Note: the PDK is modified. The flow below ran on ASAP7 with modified .lib files, in which the cells' delays, pin capacitances and power were randomly rescaled. The results are therefore not those of the original ASAP7. The other PDK files (.lef, .gds, wire RC) are unchanged.

## src/rtl/alu_control_mc.sv

```systemverilog
// Registered ALU control decode for the RISC_KGP datapath, with a busy/stall FSM
// that holds issue for fixed-latency multiply/divide operations.
module alu_control_mc #(
  parameter int                FUNC_W   = 5,
  parameter int                CTRL_W   = 4,
  parameter logic [CTRL_W-1:0] MUL_CODE = 4'b1110,
  parameter logic [CTRL_W-1:0] DIV_CODE = 4'b1111,
  parameter int                MUL_LAT  = 4,
  parameter int                DIV_LAT  = 16,
  parameter int                CNT_W    = 5
) (
  input  logic              clk,
  input  logic              rst,
  input  logic              in_valid,
  output logic              in_ready,
  input  logic [1:0]        alu_op,
  input  logic [FUNC_W-1:0] func_code,
  input  logic              flush,
  output logic [CTRL_W-1:0] alu_ctrl,
  output logic              out_valid,
  output logic              mc_busy,
  output logic              stall
);

  typedef enum logic {
    IDLE   = 1'b0,
    MC_RUN = 1'b1
  } state_t;

  localparam logic [CNT_W-1:0] MUL_CNT = CNT_W'(MUL_LAT - 1);
  localparam logic [CNT_W-1:0] DIV_CNT = CNT_W'(DIV_LAT - 1);
  localparam logic [CNT_W-1:0] CNT_ONE = CNT_W'(1);

  generate
    if (FUNC_W < CTRL_W) begin : g_bad_func_w
      $error("alu_control_mc: FUNC_W must be >= CTRL_W");
    end
    if (MUL_LAT < 2 || DIV_LAT < 2) begin : g_bad_lat
      $error("alu_control_mc: MUL_LAT and DIV_LAT must be >= 2");
    end
    if ((MUL_LAT - 1) >= (1 << CNT_W) || (DIV_LAT - 1) >= (1 << CNT_W)) begin : g_bad_cnt_w
      $error("alu_control_mc: CNT_W too narrow for the configured latencies");
    end
  endgenerate

  state_t            state_q, state_d;
  logic [CNT_W-1:0]  cnt_q, cnt_d;
  logic [CTRL_W-1:0] ctrl_q, ctrl_d;
  logic              ovld_q, ovld_d;
  logic              accept;
  logic              unused_func_bits;

  // Single-cycle classes; class 3 never reaches this decode.
  function automatic logic [CTRL_W-1:0] decode_single(input logic [1:0]        op,
                                                      input logic [FUNC_W-1:0] fc);
    logic [CTRL_W-1:0] res;
    case (op)
      2'd1:    res = fc[CTRL_W-1:0];
      2'd2:    res = CTRL_W'(1);
      default: res = '0;
    endcase
    return res;
  endfunction

  assign in_ready  = (state_q == IDLE);
  assign accept    = in_valid & in_ready & ~flush;
  assign mc_busy   = (state_q == MC_RUN);
  assign stall     = mc_busy;
  assign alu_ctrl  = ctrl_q;
  assign out_valid = ovld_q;

  assign unused_func_bits = ^func_code;

  always_comb begin
    state_d = state_q;
    cnt_d   = cnt_q;
    ctrl_d  = ctrl_q;
    ovld_d  = 1'b0;
    case (state_q)
      IDLE: begin
        if (accept) begin
          if (alu_op == 2'd3) begin
            state_d = MC_RUN;
            if (func_code[0]) begin
              ctrl_d = DIV_CODE;
              cnt_d  = DIV_CNT;
            end else begin
              ctrl_d = MUL_CODE;
              cnt_d  = MUL_CNT;
            end
          end else begin
            ctrl_d = decode_single(alu_op, func_code);
            ovld_d = 1'b1;
          end
        end
      end
      MC_RUN: begin
        // Flush beats completion, including on the final count.
        if (flush) begin
          state_d = IDLE;
          cnt_d   = '0;
          ctrl_d  = '0;
        end else if (cnt_q == CNT_ONE) begin
          state_d = IDLE;
          cnt_d   = '0;
          ovld_d  = 1'b1;
        end else begin
          cnt_d = cnt_q - CNT_ONE;
        end
      end
      default: begin
        state_d = IDLE;
        cnt_d   = '0;
      end
    endcase
  end

  always_ff @(posedge clk or negedge rst) begin
    if (!rst) begin
      state_q <= IDLE;
      cnt_q   <= '0;
      ctrl_q  <= '0;
      ovld_q  <= 1'b0;
    end else begin
      state_q <= state_d;
      cnt_q   <= cnt_d;
      ctrl_q  <= ctrl_d;
      ovld_q  <= ovld_d;
    end
  end

endmodule

```

## config.mk

```make
export PLATFORM = asap7
export DESIGN_NAME = alu_control_mc
export DESIGN_NICKNAME = d
export VERILOG_FILES = /design/src/rtl/alu_control_mc.sv
export SDC_FILE = /design/constraint.sdc
export NUM_CORES = 1
export LEC_CHECK = 0
export BUFFER_PORTS_ARGS = -buffer_cell BUFx2_ASAP7_75t_R
export CORE_MARGIN = 1.2
export CORE_UTILIZATION = 45
export CORNER = TC
export CTS_CLUSTER_SIZE = 24
export DETAILED_ROUTE_END_ITERATION = 12
export PLACE_DENSITY = 0.82
export RECOVER_POWER = 25
export SLEW_MARGIN = 20
export SYNTH_ARGS = -nofsm -noshare
export SYNTH_HDL_FRONTEND = slang
export SYNTH_SLANG_ARGS = --single-unit
export TC_NLDM_LIB_FILES = /design/modified/asap7sc7p5t_AO_RVT_TT_nldm_211120.lib /design/modified/asap7sc7p5t_INVBUF_RVT_TT_nldm_220122.lib /design/modified/asap7sc7p5t_OA_RVT_TT_nldm_211120.lib /design/modified/asap7sc7p5t_SIMPLE_RVT_TT_nldm_211120.lib /design/modified/asap7sc7p5t_SEQ_RVT_TT_nldm_220123.lib
export TNS_END_PERCENT = 1
```

## constraint.sdc

```tcl
# times in ps, capacitances in fF
create_clock -name clk -period 170 [get_ports clk]
set_input_delay 25.5 -clock clk [delete_from_list [all_inputs] [get_ports clk]]
set_output_delay 25.5 -clock clk [all_outputs]
set_load 0.5 [all_outputs]
```

## asap7_excerpts/config.mk

```make
# Some lines of asap7/config.mk
# A value set with ?= is a default, which the design's own settings replace.
export DONT_USE_CELLS          = *x1p*_ASAP7* *xp*_ASAP7*
export DONT_USE_CELLS          += SDF* ICG*
export MIN_ROUTING_LAYER       ?= M2
export MIN_CLK_ROUTING_LAYER   ?= M4
export MAX_ROUTING_LAYER       ?= M7
```

## asap7_excerpts/tech.lef

```lef
# Some lines of asap7/lef/asap7_tech_1x_201209.lef
LAYER M2
  TYPE ROUTING ;
  DIRECTION HORIZONTAL ;
  WIDTH 0.018 ;
  PITCH 0.045 0.036 ;
END M2
LAYER M3
  TYPE ROUTING ;
  DIRECTION VERTICAL ;
  PITCH 0.036 ;
  WIDTH 0.018 ;
END M3
LAYER M4
  TYPE ROUTING ;
  DIRECTION HORIZONTAL ;
  PITCH 0.048 ;
  WIDTH 0.024 ;
END M4
LAYER M5
  TYPE ROUTING ;
  DIRECTION VERTICAL ;
  PITCH 0.048 ;
  WIDTH 0.024 ;
END M5
LAYER M6
  TYPE ROUTING ;
  DIRECTION HORIZONTAL ;
  PITCH 0.064 ;
  WIDTH 0.032 ;
END M6
LAYER M7
  TYPE ROUTING ;
  DIRECTION VERTICAL ;
  PITCH 0.064 ;
  WIDTH 0.032 ;
  TYPE ROUTING ;
  DIRECTION VERTICAL ;
END M7
# Some lines of asap7/lef/asap7sc7p5t_28_R_1x_220121a.lef
SITE asap7sc7p5t
  CLASS CORE ;
  SIZE 0.054 BY 0.270 ;
END asap7sc7p5t
```

## asap7_excerpts/setRC.tcl

```tcl
# Some lines of asap7/setRC.tcl
# Resistance in kohm and capacitance in fF, per um of wire. Final timing uses extracted values instead.
set_layer_rc -layer M2 -resistance 4.62311E-02 -capacitance 1.84542E-01
set_layer_rc -layer M3 -resistance 3.63251E-02 -capacitance 1.53955E-01
set_layer_rc -layer M4 -resistance 2.03083E-02 -capacitance 1.89434E-01
set_layer_rc -layer M5 -resistance 1.93005E-02 -capacitance 1.71593E-01
set_layer_rc -layer M6 -resistance 1.18619E-02 -capacitance 1.76146E-01
set_layer_rc -layer M7 -resistance 1.25311E-02 -capacitance 1.47030E-01
set_wire_rc -signal -resistance 3.23151E-02 -capacitance 1.73323E-01
set_wire_rc -clock -resistance 5.13971E-02 -capacitance 1.44549E-01
```

## asap7_excerpts/modified/cells.lib

```liberty
/* modified .lib (not the original values) */
/* An excerpt, not the whole library; the values are the modified ones that the flow read. It holds,
   for a selection of cell families, the type with the most total area after synthesis of the first
   run. It also covers part of the worst setup path after synthesis of the first run. Some of that
   path's arcs have their delay table, with only the index points near the path's slews and loads.
   Where several tables fit an arc's edges, the slowest sets its delay; tables that set no delay on
   this path are left out. Further tables are examples, with their first few index points only.
   Units and nominal conditions, the same in each file, are given once. Everything else is left out.
   */
/* /design/modified/asap7sc7p5t_AO_RVT_TT_nldm_211120.lib (modified) */
library (asap7sc7p5t_AO_RVT_TT_nldm_211120) {
  delay_model : table_lookup;
  capacitive_load_unit (1,ff);
  leakage_power_unit : "1pW";
  time_unit : "1ps";
  voltage_unit : "1V";
  nom_voltage : 0.7;
  lu_table_template (delay_template_7x7_x1) {
    variable_1 : input_net_transition;
    variable_2 : total_output_net_capacitance;
  }
  cell (AO21x1_ASAP7_75t_R) {
    area : 0.08748;
    leakage_power () {
      value : 61.8798;
    }
    pin (Y) {
      direction : output;
      function : "(A1 * A2) + (B)";
    }
    pin (A1) {
      direction : input;
      capacitance : 0.711712;
    }
    pin (A2) {
      direction : input;
      capacitance : 0.729626;
    }
    pin (B) {
      direction : input;
      capacitance : 0.730543;
    }
  }
  cell (AO32x2_ASAP7_75t_R) {
    area : 0.13122;
    pin (Y) {
      direction : output;
      function : "(A1 * A2 * A3) + (B1 * B2)";
      timing () {
        related_pin : "A3";
        timing_sense : positive_unate;
        timing_type : combinational;
        when : "(A1 * A2 * !B1 * !B2)";
        cell_rise (delay_template_7x7_x1) {
          index_1 ("10, 20, 40");
          index_2 ("1.44, 2.88");
          values ( \
            "19.8548, 22.6833", \
            "21.0762, 23.9068", \
            "23.3284, 26.1083" \
          );
        }
      }
    }
    pin (A1) {
      direction : input;
      capacitance : 0.650751;
    }
    pin (A2) {
      direction : input;
      capacitance : 0.53332;
    }
    pin (A3) {
      direction : input;
      capacitance : 0.593914;
    }
    pin (B1) {
      direction : input;
      capacitance : 0.568914;
    }
    pin (B2) {
      direction : input;
      capacitance : 0.51372;
    }
  }
}
/* /design/modified/asap7sc7p5t_INVBUF_RVT_TT_nldm_220122.lib (modified) */
library (asap7sc7p5t_INVBUF_RVT_TT_nldm_211120) {
  lu_table_template (delay_template_7x7_x1) {
    variable_1 : input_net_transition;
    variable_2 : total_output_net_capacitance;
  }
  power_lut_template (power_template_7x7_x1) {
    variable_1 : input_transition_time;
    variable_2 : total_output_net_capacitance;
  }
  cell (BUFx6f_ASAP7_75t_R) {
    area : 0.1458;
    leakage_power () {
      value : 184.172;
    }
    pin (Y) {
      direction : output;
      function : "A";
      timing () {
        related_pin : "A";
        timing_sense : positive_unate;
        timing_type : combinational;
        cell_rise (delay_template_7x7_x1) {
          index_1 ("5, 10, 20");
          index_2 ("2.88, 5.76, 11.52");
          values ( \
            "9.98845, 11.6351, 14.5268", \
            "11.1655, 12.8088, 15.7046", \
            "13.4133, 15.0499, 17.9337" \
          );
        }
      }
    }
    pin (A) {
      direction : input;
      capacitance : 1.23896;
    }
  }
  cell (INVx1_ASAP7_75t_R) {
    area : 0.04374;
    leakage_power () {
      value : 36.3227;
    }
    pin (Y) {
      direction : output;
      function : "!A";
      timing () {
        related_pin : "A";
        timing_sense : negative_unate;
        timing_type : combinational;
        cell_rise (delay_template_7x7_x1) {
          index_1 ("5, 10");
          index_2 ("0.72, 1.44, 2.88");
          values ( \
            "4.00615, 5.70792, 9.03379", \
            "5.04563, 6.73722, 10.0415" \
          );
        }
      }
      internal_power () {
        related_pin : "A";
        rise_power (power_template_7x7_x1) {
          index_1 ("5, 10, 20");
          index_2 ("0.72, 1.44, 2.88");
          values ( \
            "0.128871, 0.132242, 0.13452", \
            "0.123211, 0.126392, 0.127366", \
            "0.121227, 0.123238, 0.127235" \
          );
        }
      }
    }
    pin (A) {
      direction : input;
      capacitance : 0.607529;
    }
  }
}
/* /design/modified/asap7sc7p5t_OA_RVT_TT_nldm_211120.lib (modified) */
library (asap7sc7p5t_OA_RVT_TT_nldm_211120) {
  lu_table_template (delay_template_7x7_x1) {
    variable_1 : input_net_transition;
    variable_2 : total_output_net_capacitance;
  }
  power_lut_template (power_template_7x7_x1) {
    variable_1 : input_transition_time;
    variable_2 : total_output_net_capacitance;
  }
  cell (OA21x2_ASAP7_75t_R) {
    area : 0.10206;
    leakage_power () {
      value : 128.032;
    }
    pin (Y) {
      direction : output;
      function : "(A1 * B) + (A2 * B)";
      timing () {
        related_pin : "A1";
        timing_sense : positive_unate;
        timing_type : combinational;
        cell_rise (delay_template_7x7_x1) {
          index_1 ("5, 10");
          index_2 ("1.44, 2.88, 5.76");
          values ( \
            "15.5658, 18.2874, 23.0111", \
            "16.6882, 19.4079, 24.1258" \
          );
        }
      }
      internal_power () {
        related_pin : "B";
        when : "(!A1 * A2)";
        rise_power (power_template_7x7_x1) {
          index_1 ("5, 10, 20");
          index_2 ("1.44, 2.88, 5.76");
          values ( \
            "0.236852, 0.248298, 0.259911", \
            "0.231803, 0.242903, 0.254813", \
            "0.226096, 0.231236, 0.24417" \
          );
        }
      }
    }
    pin (A1) {
      direction : input;
      capacitance : 0.565778;
    }
    pin (A2) {
      direction : input;
      capacitance : 0.596589;
    }
    pin (B) {
      direction : input;
      capacitance : 0.584107;
    }
  }
}
/* /design/modified/asap7sc7p5t_SIMPLE_RVT_TT_nldm_211120.lib (modified) */
library (asap7sc7p5t_SIMPLE_RVT_TT_nldm_211120) {
  lu_table_template (delay_template_7x7_x1) {
    variable_1 : input_net_transition;
    variable_2 : total_output_net_capacitance;
  }
  cell (AND3x4_ASAP7_75t_R) {
    area : 0.20412;
    pin (Y) {
      direction : output;
      function : "(A * B * C)";
      timing () {
        related_pin : "A";
        timing_sense : positive_unate;
        timing_type : combinational;
        cell_fall (delay_template_7x7_x1) {
          index_1 ("20, 40");
          index_2 ("2.88, 5.76, 11.52");
          values ( \
            "21.0126, 23.51, 27.6579", \
            "26.1655, 28.6518, 32.8193" \
          );
        }
      }
    }
    pin (A) {
      direction : input;
      capacitance : 1.24364;
    }
    pin (B) {
      direction : input;
      capacitance : 1.19105;
    }
    pin (C) {
      direction : input;
      capacitance : 1.23099;
    }
  }
  cell (AND4x1_ASAP7_75t_R) {
    area : 0.10206;
    leakage_power () {
      value : 61.7256;
    }
    pin (Y) {
      direction : output;
      function : "(A * B * C * D)";
    }
    pin (A) {
      direction : input;
      capacitance : 0.743275;
    }
    pin (B) {
      direction : input;
      capacitance : 0.690651;
    }
    pin (C) {
      direction : input;
      capacitance : 0.68663;
    }
    pin (D) {
      direction : input;
      capacitance : 0.709724;
    }
  }
  cell (NAND2x2_ASAP7_75t_R) {
    area : 0.1458;
    leakage_power () {
      value : 87.5861;
    }
    pin (Y) {
      direction : output;
      function : "(!A) + (!B)";
      timing () {
        related_pin : "B";
        timing_sense : negative_unate;
        timing_type : combinational;
        cell_rise (delay_template_7x7_x1) {
          index_1 ("5, 10, 20");
          index_2 ("1.44, 2.88");
          values ( \
            "7.87378, 10.7065", \
            "9.4714, 12.278", \
            "12.3747, 15.5658" \
          );
        }
      }
    }
    pin (A) {
      direction : input;
      capacitance : 1.82595;
    }
    pin (B) {
      direction : input;
      capacitance : 1.93754;
    }
  }
  cell (NOR2x1_ASAP7_75t_R) {
    area : 0.08748;
    leakage_power () {
      value : 44.3139;
    }
    pin (Y) {
      direction : output;
      function : "(!A * !B)";
      timing () {
        related_pin : "A";
        timing_sense : negative_unate;
        timing_type : combinational;
        cell_rise (delay_template_7x7_x1) {
          index_1 ("5, 10");
          index_2 ("0.72, 1.44, 2.88");
          values ( \
            "7.12204, 9.27502, 13.5164", \
            "8.27587, 10.4459, 14.7093" \
          );
        }
      }
    }
    pin (A) {
      direction : input;
      capacitance : 1.13154;
    }
    pin (B) {
      direction : input;
      capacitance : 1.14941;
    }
  }
  cell (OR2x2_ASAP7_75t_R) {
    area : 0.08748;
    leakage_power () {
      value : 70.5874;
    }
    pin (Y) {
      direction : output;
      function : "(A) + (B)";
      timing () {
        related_pin : "A";
        timing_sense : positive_unate;
        timing_type : combinational;
        cell_rise (delay_template_7x7_x1) {
          index_1 ("5, 10, 20");
          index_2 ("1.44, 2.88, 5.76");
          values ( \
            "12.1486, 14.3638, 18.3265", \
            "13.3069, 15.5326, 19.4971", \
            "15.518, 17.7149, 21.6778" \
          );
        }
      }
    }
    pin (A) {
      direction : input;
      capacitance : 0.633396;
    }
    pin (B) {
      direction : input;
      capacitance : 0.650955;
    }
  }
  cell (TIEHIx1_ASAP7_75t_R) {
    area : 0.04374;
    leakage_power () {
      value : 0.394575;
    }
    pin (H) {
      direction : output;
      function : "1";
    }
  }
  cell (XNOR2x1_ASAP7_75t_R) {
    area : 0.17496;
    leakage_power () {
      value : 202.143;
    }
    pin (Y) {
      direction : output;
      function : "(A * B) + (!A * !B)";
      timing () {
        related_pin : "B";
        timing_sense : positive_unate;
        timing_type : combinational;
        when : "A";
        cell_rise (delay_template_7x7_x1) {
          index_1 ("10, 20, 40");
          index_2 ("0.72, 1.44");
          values ( \
            "16.6139, 18.2971", \
            "18.4913, 20.1346", \
            "21.5149, 23.2302" \
          );
        }
      }
    }
    pin (A) {
      direction : input;
      capacitance : 1.3676;
    }
    pin (B) {
      direction : input;
      capacitance : 1.36472;
    }
  }
}
/* /design/modified/asap7sc7p5t_SEQ_RVT_TT_nldm_220123.lib (modified) */
library (asap7sc7p5t_SEQ_RVT_TT_nldm_220123) {
  lu_table_template (delay_template_7x7) {
    variable_1 : input_net_transition;
    variable_2 : total_output_net_capacitance;
  }
  power_lut_template (passive_power_template_7x1) {
    variable_1 : input_transition_time;
  }
  cell (DFFASRHQNx1_ASAP7_75t_R) {
    area : 0.37908;
    leakage_power () {
      value : 222.187;
    }
    pin (QN) {
      direction : output;
      function : "IQN";
      timing () {
        related_pin : "CLK";
        timing_sense : non_unate;
        timing_type : rising_edge;
        cell_fall (delay_template_7x7) {
          index_1 ("5, 10");
          index_2 ("2.88, 5.76, 11.52");
          values ( \
            "55.1172, 66.1291, 83.8532", \
            "56.5352, 67.5471, 85.2751" \
          );
        }
      }
    }
    pin (CLK) {
      direction : input;
      capacitance : 0.573995;
      internal_power () {
        when : "(!D * !RESETN * !SETN * !QN)";
        rise_power (passive_power_template_7x1) {
          index_1 ("5, 10");
          values ( \
            "0.371149, 0.36711" \
          );
        }
      }
    }
    pin (D) {
      direction : input;
      capacitance : 0.696482;
    }
    pin (RESETN) {
      direction : input;
      capacitance : 0.91734;
    }
    pin (SETN) {
      direction : input;
      capacitance : 1.33852;
    }
    ff (IQN,IQNN) {
      clear : "!SETN";
      clocked_on : "CLK";
      next_state : "!D";
      preset : "!RESETN";
    }
  }
}
```

The following results are with the modified .lib, not the original.
* Use of the excerpt's cells after synthesis of the first run
** Cells by type
- DFFASRHQNx1 :: number 11, area of all instances 4.170 um2
- INVx1 :: number 13, area of all instances 0.569 um2
- OA21x2 :: number 5, area of all instances 0.510 um2
- AO21x1 :: number 5, area of all instances 0.437 um2
- AND4x1 :: number 4, area of all instances 0.408 um2
- OR2x2 :: number 4, area of all instances 0.350 um2
- XNOR2x1 :: number 2, area of all instances 0.350 um2
- BUFx6f :: number 2, area of all instances 0.292 um2
- NOR2x1 :: number 3, area of all instances 0.262 um2
- AND3x4 :: number 1, area of all instances 0.204 um2
- NAND2x2 :: number 1, area of all instances 0.146 um2
- AO32x2 :: number 1, area of all instances 0.131 um2
- TIEHIx1 :: number 1, area of all instances 0.044 um2
- other types (12) :: number 20, area of all instances 2.143 um2
- all cells :: number 73, area of all instances 10.016 um2

* Cell delays on the worst setup path before layout of the first run
Ideal clock, no wire load.
** Launch
- Path type :: flip-flop to flip-flop
- Clock arrival at the launching flip-flop :: 0.0 ps
** Arc by arc
- DFFASRHQNx1 :: timing arc CLK to QN, edges rise to fall, input slew 0.0 ps, fanout 5, load capacitance 4.50 fF, arc delay 59.9 ps
- AND3x4 :: timing arc A to Y, edges fall to fall, input slew 39.7 ps, fanout 3, load capacitance 3.87 fF, arc delay 26.9 ps
- NAND2x2 :: timing arc B to Y, edges fall to rise, input slew 10.1 ps, fanout 1, load capacitance 1.35 fF, arc delay 9.3 ps
- XNOR2x1 :: timing arc B to Y, edges rise to rise, input slew 18.7 ps, fanout 1, load capacitance 0.59 fF, arc delay 18.0 ps
- AO32x2 :: timing arc A3 to Y, edges rise to rise, input slew 11.1 ps, fanout 1, load capacitance 0.70 fF, arc delay 18.5 ps
** End of the path
- Data arrival time :: 132.6 ps
- Data required time :: 154.6 ps
- Path slack :: 22.0 ps

The following results are with the modified .lib, not the original.
==> results of run 1 <==
==> how the worst min path moves through the flow <==
stage | from | end | slack, ps
final | rst | cnt_q[4] | 6
after global routing | rst | cnt_q[2] | 6
after CTS | rst | cnt_q[4] | 6
after detailed placement | rst | cnt_q[1] | 28
after global placement | rst | cnt_q[2] | 28
after floorplan | rst | alu_ctrl[0] | 8
==> state kept, by name, summed over array words and instances (netlist names) <==
signal and cells:
alu_ctrl 4, out_valid 1, cnt_q 5, mc_busy 1
==> stage by stage <==
stage / total power, W / hold slack [ps]
2_1_floorplan: 0.000197 / 8.15
3_3_place_gp: 0.000218 / 27.8
3_5_place_dp: 0.000219 / 28.0
4_1_cts: 0.000278 / 6.19
5_1_grt: 0.000287 / 5.84
6_report: 0.000277 / 6.25
==> kinds of logic after synthesis <==
kind of cell	Yosys count	synth area share, %
AO/OA/AOI/OAI	17	19.2
XOR/XNOR	2	3.49
buffers and inverters	18	10.8
flip-flops	11	41.6
other	1	0.437
AND/OR/NAND/NOR	24	24.5
==> metal layers <==
layer	track usage [%]	wire length (microns)	up-vias
M1	-	-	293
M2	9.26	64	385
M3	8.94	89	33
M4	1.83	10	12
M5	2.31	10	0
M6	0	0	0
M7	0	0	-
==> power breakdown <==
| group | switching (W) | internal (W) | total [W] |
|---|---|---|---|
| clock | 0.0000288 | 0.0000306 | 0.0000594 |
| sequential | 0.0000142 | 0.000110 | 0.000124 |
| combinational | 0.0000433 | 0.0000498 | 0.0000931 |
==> timing repair <==
action                     4_1_cts  5_1_grt
hold buffers                     1        0
setup endpoints to repair        0        0
hold endpoints to repair        11        0
==> area by class of cell <==
cell class	count	area, sq um	share of cell area, %
tap	32	0.933	7.18
inverter	14	0.642	4.94
multi-input combinational	43	4.72	36.4
clock buffer	4	0.321	2.47
tie	11	0.481	3.70
timing repair buffer	22	1.72	13.2
sequential	11	4.17	32.1
==> synthesized netlist by cell type (all sizes together) <==
master	instances	area share, %
AND4	4	4.1
AO32	1	1.3
OR3	4	3.5
AND5	2	2.3
NOR2	3	2.6
OA21	5	5.1
BUF	4	4.4
DFFASRHQN	11	42
XNOR2	2	3.5
NAND2	2	2.3
OR2	4	3.5
AO221	1	1.6
AND3	2	2.9
TIEHI	1	0.44
OA211	1	1.2
AOI21	3	3.5
AO21	5	4.4
INV	14	6.4
AND2	3	3.2
OA31	1	2.2
==> flow_summary_export.csv, run 1 <==
group,metric,value,unit
clocking,cts_tree,"done",
detailed_routing,vias_per_cell,5.28,
setup_path,worst_r2r_path_depth,4,
synthesis,postSynthRegisterBits,11,
floorplan,num_io_pins,19,
place,routability_cong,0.475,
clocking,post_cts.repair.setup_buffers,0,
final_layout,mostFrequentLayoutCells,"BUFx2_ASAP7_75t_R, INVx1_ASAP7_75t_R, DFFASRHQNx1_ASAP7_75t_R, TIEHIx1_ASAP7_75t_R",
setup_path,critPathArrivalTime,130,ps
timing,count_of_final_hold_check_violations,0,
setup_path,crit_path_end,"mc_busy",
setup_path,critical_setup_path_class,"reg -> out",
detailed_routing,dr.pass1.iters,2,
run,max_cap_violations,0,
clocking,numClockSinks,11,
timing,timing.final.max_slew_violations,0,
final_layout,area.growth.synth_to_final,29.7,%
floorplan,core.rowCount,16,
clocking,clkTransAtPathRegs,17,ps
timing,worst-slew-pin-transition,49.2,ps
setup_path,path_cells,"BUFx6f -> INVx1 -> BUFx2",
grt,via_count_of_the_first_global_routing_pass,732,
min_path,min_path_type,"in -> async",
setup_path,cpPeakStageDelay,50,ps
setup_path,critical_path.reg2reg.startpoint,"mc_busy",
final_layout,antenna_fix_cells,0,
setup_path,critPathTopFamily,"flip-flops",
setup_path,worstPathRequired,145,ps
status,run_status,"complete, no violations",
place,placement.io_buffers,17,
final_layout,final_cells,137,
floorplan,die_h,7.12,microns
timing,totalNegativeSetupSlack,0,ps
setup_path,cp_max_fo,15,
timing,max_freq,6440,MHz
final_layout,postLayoutCellArea,13.0,sq um
final_layout,num-fill-cells,117,
detailed_routing,wire_length_per_cell,1.27,microns
timing,rsz0062_at_grt,"no",
setup_path,worstSetupPathDepth,3,
timing,setup_violations,0,
grt,global_route_wire_length_before_repair,298,microns
setup_path,timing.critical_path.slowest_stage_cell,"DFFASRHQNx1_ASAP7_75t_R",
power_and_ir_drop,total_leakage_power,5.57,nW
detailed_routing,drt-initial-drc-count,10,
synthesis,postSynthCellCount,73,
setup_path,critical_path.startpoint_type,"flop",
final_layout,final_common_cell,"BUFx2_ASAP7_75t_R",
setup_path,cp.buffers_inverters,3,
final_layout,layout.nets,117,
timing,timing.slew.headroom,84.6,%
clocking,ctsRootBufferMaster,"BUFx2_ASAP7_75t_R",
timing,layout_min_cycle_time,155,ps
setup_path,timing.critical_path.to_type,"output port",
detailed_routing,ant_nets,0,
synthesis,syn-mean-instance-area,0.137,sq um
timing,setup_ws,14.6,ps
clocking,postCtsResizedCells,0,
timing,timing.final.crit_share,91.4,%
clocking,cts_h_tree_depth,1,
detailed_routing,final_routed_wirelength_across_all_metal_layers,174,microns
timing,skew,2.33,ps
synthesis,mapped_cell_area,10.0,sq um
final_layout,layout-drive-gt1-share,42.9,%
floorplan,floorplan.die.width,7.12,microns
detailed_routing,route.detailed.drc,0,
setup_path,worstSetupStartpoint,"mc_busy",
setup_path,reg2reg_slack,15,ps
final_layout,postLayoutCoreUtil,64.8,%
clocking,clk-insertion-delay-late,27,ps
floorplan,die_area,50.7,sq um
grt,grt_remaining_overflow,0,
place,dp_hpwl,140,microns
detailed_routing,overall_via_count_from_detail_route,723,
power_and_ir_drop,peakVddDrop,7.18,mV
power_and_ir_drop,power_per_cell_area,21300,nW/um^2
setup_path,r2r-end,"out_valid",
synthesis,synth.lib_cells_used.distinct,25,
place,numPlacedInstances,132,
floorplan,coreArea,20.1,sq um
place,post_dp_cell_area,12.6,sq um
clocking,numCtsBuffers,3,
floorplan,initial_utilization,49.9,%
clocking,clk_path_buf_depth,2,
grt,grt_start_max_net_pins,16,
synthesis,seq_area_frac_synth,41.6,%
place,pre_cts_slack,17.5,ps
grt,grt_usage,4.57,%
synthesis,synth_warnings,1,
(Power assumes the default switching activity.)
==> run 2, diff against run 1 <==
--- a/config.mk
+++ b/config.mk
@@ -5,6 +5,7 @@
 export SDC_FILE = /design/constraint.sdc
 export NUM_CORES = 1
 export LEC_CHECK = 0
+export ABC_AREA = 1
 export BUFFER_PORTS_ARGS = -buffer_cell BUFx2_ASAP7_75t_R
 export CORE_MARGIN = 1.2
 export CORE_UTILIZATION = 45
The following results are with the modified .lib, not the original.
==> flow_summary_export.csv, run 2 <==
group,metric,value,unit
place,placement.io_buffers,17,
final_layout,mostFrequentLayoutCells,"BUFx2_ASAP7_75t_R, INVx1_ASAP7_75t_R, OAI21x1_ASAP7_75t_R, DFFASRHQNx1_ASAP7_75t_R, TIEHIx1_ASAP7_75t_R",
final_layout,final_cells,142,
floorplan,die_area,51.8,sq um
grt,grt_start_max_net_pins,12,
synthesis,seq_area_frac_synth,40.2,%
place,numPlacedInstances,137,
timing,max_freq,6210,MHz
detailed_routing,drt-initial-drc-count,19,
synthesis,postSynthCellCount,76,
run,max_cap_violations,0,
setup_path,critical_setup_path_class,"reg -> out",
synthesis,synth.lib_cells_used.distinct,24,
synthesis,synth_flop_cell,"DFFASRHQNx1_ASAP7_75t_R",
setup_path,worst_r2r_path_depth,4,
floorplan,num_io_pins,19,
final_layout,postLayoutCellArea,13.3,sq um
detailed_routing,wire_length_per_cell,1.23,microns
synthesis,synth_common_cells,"INVx1_ASAP7_75t_R, DFFASRHQNx1_ASAP7_75t_R, OAI21x1_ASAP7_75t_R, NOR2x1_ASAP7_75t_R",
grt,via_count_of_the_first_global_routing_pass,680,
timing,layout_min_cycle_time,161,ps
synthesis,postSynthRegisterBits,11,
setup_path,reg2reg_slack,17,ps
final_layout,num-fill-cells,135,
setup_path,critPathArrivalTime,136,ps
timing,timing.slew.headroom,83.5,%
synthesis,syn-mean-instance-area,0.136,sq um
final_layout,layout-drive-gt1-share,37.0,%
timing,setup_ws,8.98,ps
final_layout,layout.nets,120,
timing,worst-slew-pin-transition,52.7,ps
floorplan,floorplan.die.width,7.20,microns
final_layout,postLayoutCoreUtil,61.1,%
final_layout,antenna_fix_cells,0,
detailed_routing,overall_via_count_from_detail_route,723,
floorplan,coreArea,21.8,sq um
timing,rsz0062_at_grt,"no",
power_and_ir_drop,peakVddDrop,10.1,mV
timing,skew,1.73,ps
floorplan,initial_utilization,47.5,%
timing,totalNegativeSetupSlack,0,ps
place,dp_hpwl,146,microns
final_layout,largest_register,"cnt_q",
final_layout,flip_flop_count_of_the_largest_register_after_layout,5,
setup_path,r2r-end,"cnt_q[4]",
synthesis,post_synth_main_area_contributors,"DFFASRHQNx1_ASAP7_75t_R, OAI21x1_ASAP7_75t_R, NOR2x1_ASAP7_75t_R, INVx1_ASAP7_75t_R, AND2x2_ASAP7_75t_R",
synthesis,synth.largest_area_cell,"DFFASRHQNx1_ASAP7_75t_R",
clocking,cts_h_tree_depth,1,
detailed_routing,dr.pass1.iters,2,
setup_path,worstPathRequired,145,ps
floorplan,die_h,7.20,microns
clocking,ctsRootBufferMaster,"BUFx2_ASAP7_75t_R",
clocking,cts_tree,"done",
status,run_status,"complete, no violations",
setup_path,cp_max_fo,5,
setup_path,timing.critical_path.to_type,"output port",
floorplan,core.rowCount,17,
place,pre_cts_slack,20.0,ps
power_and_ir_drop,power_per_cell_area,22400,nW/um^2
synthesis,synth_warnings,1,
clocking,numCtsBuffers,3,
place,routability_cong,0.458,
clocking,clk_path_buf_depth,2,
synthesis,mapped_cell_area,10.4,sq um
clocking,numClockSinks,11,
grt,grt_usage,4.77,%
detailed_routing,vias_per_cell,5.09,
timing,setup_violations,0,
detailed_routing,ant_nets,0,
synthesis,post-synth-top-area-fraction,40.2,%
grt,global_route_wire_length_before_repair,296,microns
setup_path,critical_path.reg2reg.startpoint,"mc_busy",
clocking,clk-insertion-delay-late,28,ps
synthesis,async_flop_share,100,%
power_and_ir_drop,total_leakage_power,5.35,nW
place,post_dp_cell_area,12.9,sq um
timing,count_of_final_hold_check_violations,0,
grt,grt_remaining_overflow,0,
timing,timing.final.crit_share,94.7,%
setup_path,critical_path.startpoint_type,"flop",
synthesis,yosys.cell_count.top_type,"INVx1_ASAP7_75t_R",
detailed_routing,final_routed_wirelength_across_all_metal_layers,174,microns
detailed_routing,route.detailed.drc,0,
final_layout,area.growth.synth_to_final,28.6,%
min_path,min_path_type,"in -> async",
clocking,clkTransAtPathRegs,16,ps
final_layout,final_common_cell,"BUFx2_ASAP7_75t_R",
timing,timing.final.max_slew_violations,0,
run 2: cell types whose count changed after synthesis, sizes merged, moves of 3 or more:
cell   previous run  this run
OR3               4         0
OAI21             0        11
AND4              4         0
OR2               4         1
NOR2              3         9
OA21              5         1
run 2: cell families (layout without fill, tap and decap cells):
family	Yosys count	after routing	share of synthesized area (%)
DFF	11	11	40.2
AOI/OAI and AO/OA	26	26	29.7
and+or+nand+nor	20	20	18.1
xor gates and xnor gates	1	1	1.55
other	1	11	0.422
buffers and inverters	17	39	9.99
run 2: what timing repair did:
action,4_1_cts,5_1_grt
setup buffers,0,0
setup endpoints to repair,0,0
hold endpoints to repair,11,0
resized for setup,0,0
hold buffers,1,0
run 2: power breakdown:
part           internal, W  total [W]  switching [W]
logic            0.0000532   0.000106      0.0000531
registers         0.000115   0.000132      0.0000167
clock network    0.0000306  0.0000597      0.0000291
run 2: critical path: stages (launching register included):
cell	delay [ps]
DFFASRHQNx1_ASAP7_75t_R	60
BUFx3_ASAP7_75t_R	21
INVx1_ASAP7_75t_R	11
BUFx2_ASAP7_75t_R	14
run 2: final cells by class:
type | instances | area [sq um] | share of cell area, %
tap | 34 | 0.991 | 7.44
clock buffer | 4 | 0.321 | 2.41
sequential | 11 | 4.17 | 31.3
multi-input combinational | 47 | 5.12 | 38.4
tie | 11 | 0.481 | 3.61
timing repair buffer | 22 | 1.66 | 12.5
inverter | 13 | 0.583 | 4.38
run 2: per-stage QoR:
| step | total power, W | hold slack, ps |
|---|---|---|
| floorplan | 0.000220 | 8.15 |
| global placement | 0.000239 | 27.6 |
| detailed placement | 0.000241 | 27.9 |
| CTS | 0.000301 | 5.28 |
| global route | 0.000310 | 5.06 |
| finish | 0.000298 | 5.17 |
run 2: metal layers:
| metal | wire [microns] | GRT usage [%] | up-vias |
|---|---|---|---|
| M7 | 0 | 0 | - |
| M5 | 17 | 4.54 | 0 |
| M2 | 62 | 10.0 | 378 |
| M6 | 0 | 0 | 0 |
| M1 | - | - | 301 |
| M4 | 13 | 1.47 | 15 |
| M3 | 81 | 7.83 | 29 |
run 2: worst max path at each step:
stage	end	startpoint	cells past startpoint	slack [ps]
2_1_floorplan	alu_ctrl[0]	mc_busy	5	20
3_3_place_gp	cnt_q[4]	mc_busy	4	21
5_1_grt	mc_busy	mc_busy	3	4
4_1_cts	mc_busy	mc_busy	3	9
6_report	mc_busy	mc_busy	3	9
3_5_place_dp	cnt_q[4]	mc_busy	4	20
==> run 3, diff against run 2 <==
--- a/config.mk
+++ b/config.mk
@@ -7,7 +7,8 @@
 export LEC_CHECK = 0
 export ABC_AREA = 1
 export BUFFER_PORTS_ARGS = -buffer_cell BUFx2_ASAP7_75t_R
-export CORE_MARGIN = 1.2
+export CAP_MARGIN = 20
+export CORE_MARGIN = 2
 export CORE_UTILIZATION = 45
 export CORNER = TC
 export CTS_CLUSTER_SIZE = 24
The following results are with the modified .lib, not the original.
==> flow_summary_export.csv, run 3 (same netlist as run 2, synthesis figures left out) <==
group,metric,value,unit
timing,timing.final.max_slew_violations,0,
timing,count_of_final_hold_check_violations,0,
timing,worst-slew-pin-transition,47.6,ps
floorplan,initial_utilization,48.1,%
clocking,numCtsBuffers,3,
floorplan,core.rowCount,17,
grt,global_route_wire_length_before_repair,338,microns
timing,max_freq,6190,MHz
place,routability_cong,0.496,
timing,totalNegativeSetupSlack,0,ps
final_layout,largest_register,"cnt_q",
place,dp_hpwl,164,microns
detailed_routing,final_routed_wirelength_across_all_metal_layers,201,microns
floorplan,floorplan.die.width,8.80,microns
detailed_routing,dr.pass1.iters,2,
setup_path,timing.critical_path.slowest_stage_cell,"DFFASRHQNx1_ASAP7_75t_R",
timing,timing.final.crit_share,95.1,%
clocking,cts_tree,"done",
min_path,min_path_type,"in -> async",
grt,grt_remaining_overflow,0,
detailed_routing,route.detailed.drc,0,
grt,grt_start_max_net_pins,12,
clocking,cts_h_tree_depth,1,
run,max_cap_violations,0,
status,run_status,"complete, no violations",
power_and_ir_drop,total_leakage_power,5.33,nW
final_layout,flip_flop_count_of_the_largest_register_after_layout,5,
timing,layout_min_cycle_time,162,ps
setup_path,critPathArrivalTime,176,ps
power_and_ir_drop,power_per_cell_area,22600,nW/um^2
detailed_routing,overall_via_count_from_detail_route,767,
place,placement.io_buffers,17,
floorplan,die_area,77.4,sq um
clocking,numClockSinks,11,
setup_path,cp_max_fo,5,
grt,grt_usage,3.45,%
setup_path,cpPeakStageDelay,66,ps
clocking,ctsHoldBuffers,1,
clocking,clk-insertion-delay-late,28,ps
timing,timing.slew.headroom,85.1,%
detailed_routing,drt-initial-drc-count,17,
timing,skew,2.05,ps
clocking,postCtsResizedCells,0,
floorplan,num_io_pins,19,
final_layout,layout.nets,120,
clocking,post_cts.repair.setup_buffers,0,
clocking,clkTransAtPathRegs,17,ps
setup_path,timing.critical_path.to_type,"flop",
clocking,clk_path_buf_depth,2,
grt,via_count_of_the_first_global_routing_pass,725,
final_layout,layout-drive-gt1-share,37.0,%
final_layout,area.growth.synth_to_final,28.6,%
setup_path,worstPathRequired,184,ps
power_and_ir_drop,peakVddDrop,7.93,mV
detailed_routing,vias_per_cell,5.40,
clocking,ctsRootBufferMaster,"BUFx2_ASAP7_75t_R",
timing,setup_violations,0,
detailed_routing,wire_length_per_cell,1.42,microns
setup_path,critical_setup_path_class,"reg -> reg",
timing,rsz0062_at_grt,"no",
detailed_routing,ant_nets,0,
final_layout,final_common_cell,"BUFx2_ASAP7_75t_R",
floorplan,die_h,8.80,microns
setup_path,critical_path.startpoint_type,"flop",
power_and_ir_drop,finalPower,0.000301,W
final_layout,antenna_fix_cells,0,
setup_path,path_cells,"NAND3x1 -> OAI21x1 -> OR2x2 -> NAND2x2",
floorplan,coreArea,21.6,sq um
final_layout,mostFrequentLayoutCells,"BUFx2_ASAP7_75t_R, INVx1_ASAP7_75t_R, OAI21x1_ASAP7_75t_R, DFFASRHQNx1_ASAP7_75t_R, TIEHIx1_ASAP7_75t_R",
==> run 3: per-stage QoR <==
| stage | util [%] | area [sq um] | std cells | hold slack [ps] | setup slack (ps) |
|---|---|---|---|---|---|
| after detailed placement | 60.0 | 12.9 | 137 | 27.9 | 12.2 |
| after CTS | 61.8 | 13.3 | 142 | 5.17 | 8.61 |
| after global routing | 61.8 | 13.3 | 142 | 4.14 | 2.37 |
| final | 61.8 | 13.3 | 142 | 4.79 | 8.36 |
| after global placement | 60.0 | 12.9 | 137 | 27.7 | 14.4 |
| after floorplan | - | 10.8 | 86 | 8.15 | 19.9 |
==> run 3: path summary, 6_finish.rpt <==
kind | start | endpoint | slack (ps) | depth (start not counted)
worst max-delay path | mc_busy | cnt_q[4] | 8 | 4
worst min-delay path | rst | cnt_q[1] | 5 | 2
worst max register to register | mc_busy | cnt_q[4] | 8 | 4
worst min register to register | alu_ctrl[0] | alu_ctrl[0] | 44 | 1
max in group asynchronous | rst | alu_ctrl[2] | 153 | 2
min in group clk | alu_op[0] | alu_ctrl[0] | 20 | 3
==> run 3: per-layer routing <==
layer	track usage [%]	wire (microns)	vias up
M2	6.73	67	404
M1	-	-	301
M4	1.69	17	16
M7	0	0	-
M3	6.52	102	46
M6	0	0	0
M5	2.03	14	0
==> run 3: power by group <==
| part | switching [W] | total (W) | internal [W] |
|---|---|---|---|
| combinational | 0.0000537 | 0.000107 | 0.0000532 |
| clock | 0.0000304 | 0.0000610 | 0.0000307 |
| sequential | 0.0000174 | 0.000133 | 0.000115 |
==> run 3: layout make-up <==
cell class / count / area [sq um]
clock buffer: 4 / 0.321
fill: 127 / 8.24
inverter: 13 / 0.583
multi-input combinational: 47 / 5.12
sequential: 11 / 4.17
tap: 34 / 0.991
tie: 11 / 0.481
timing repair buffer: 22 / 1.66
==> run 3: critical path: cells and delay by family, from the launching register on <==
kind | cells | cell delay [ps]
flops | 1 | 66
simple gates | 3 | 63
compound gates | 1 | 19
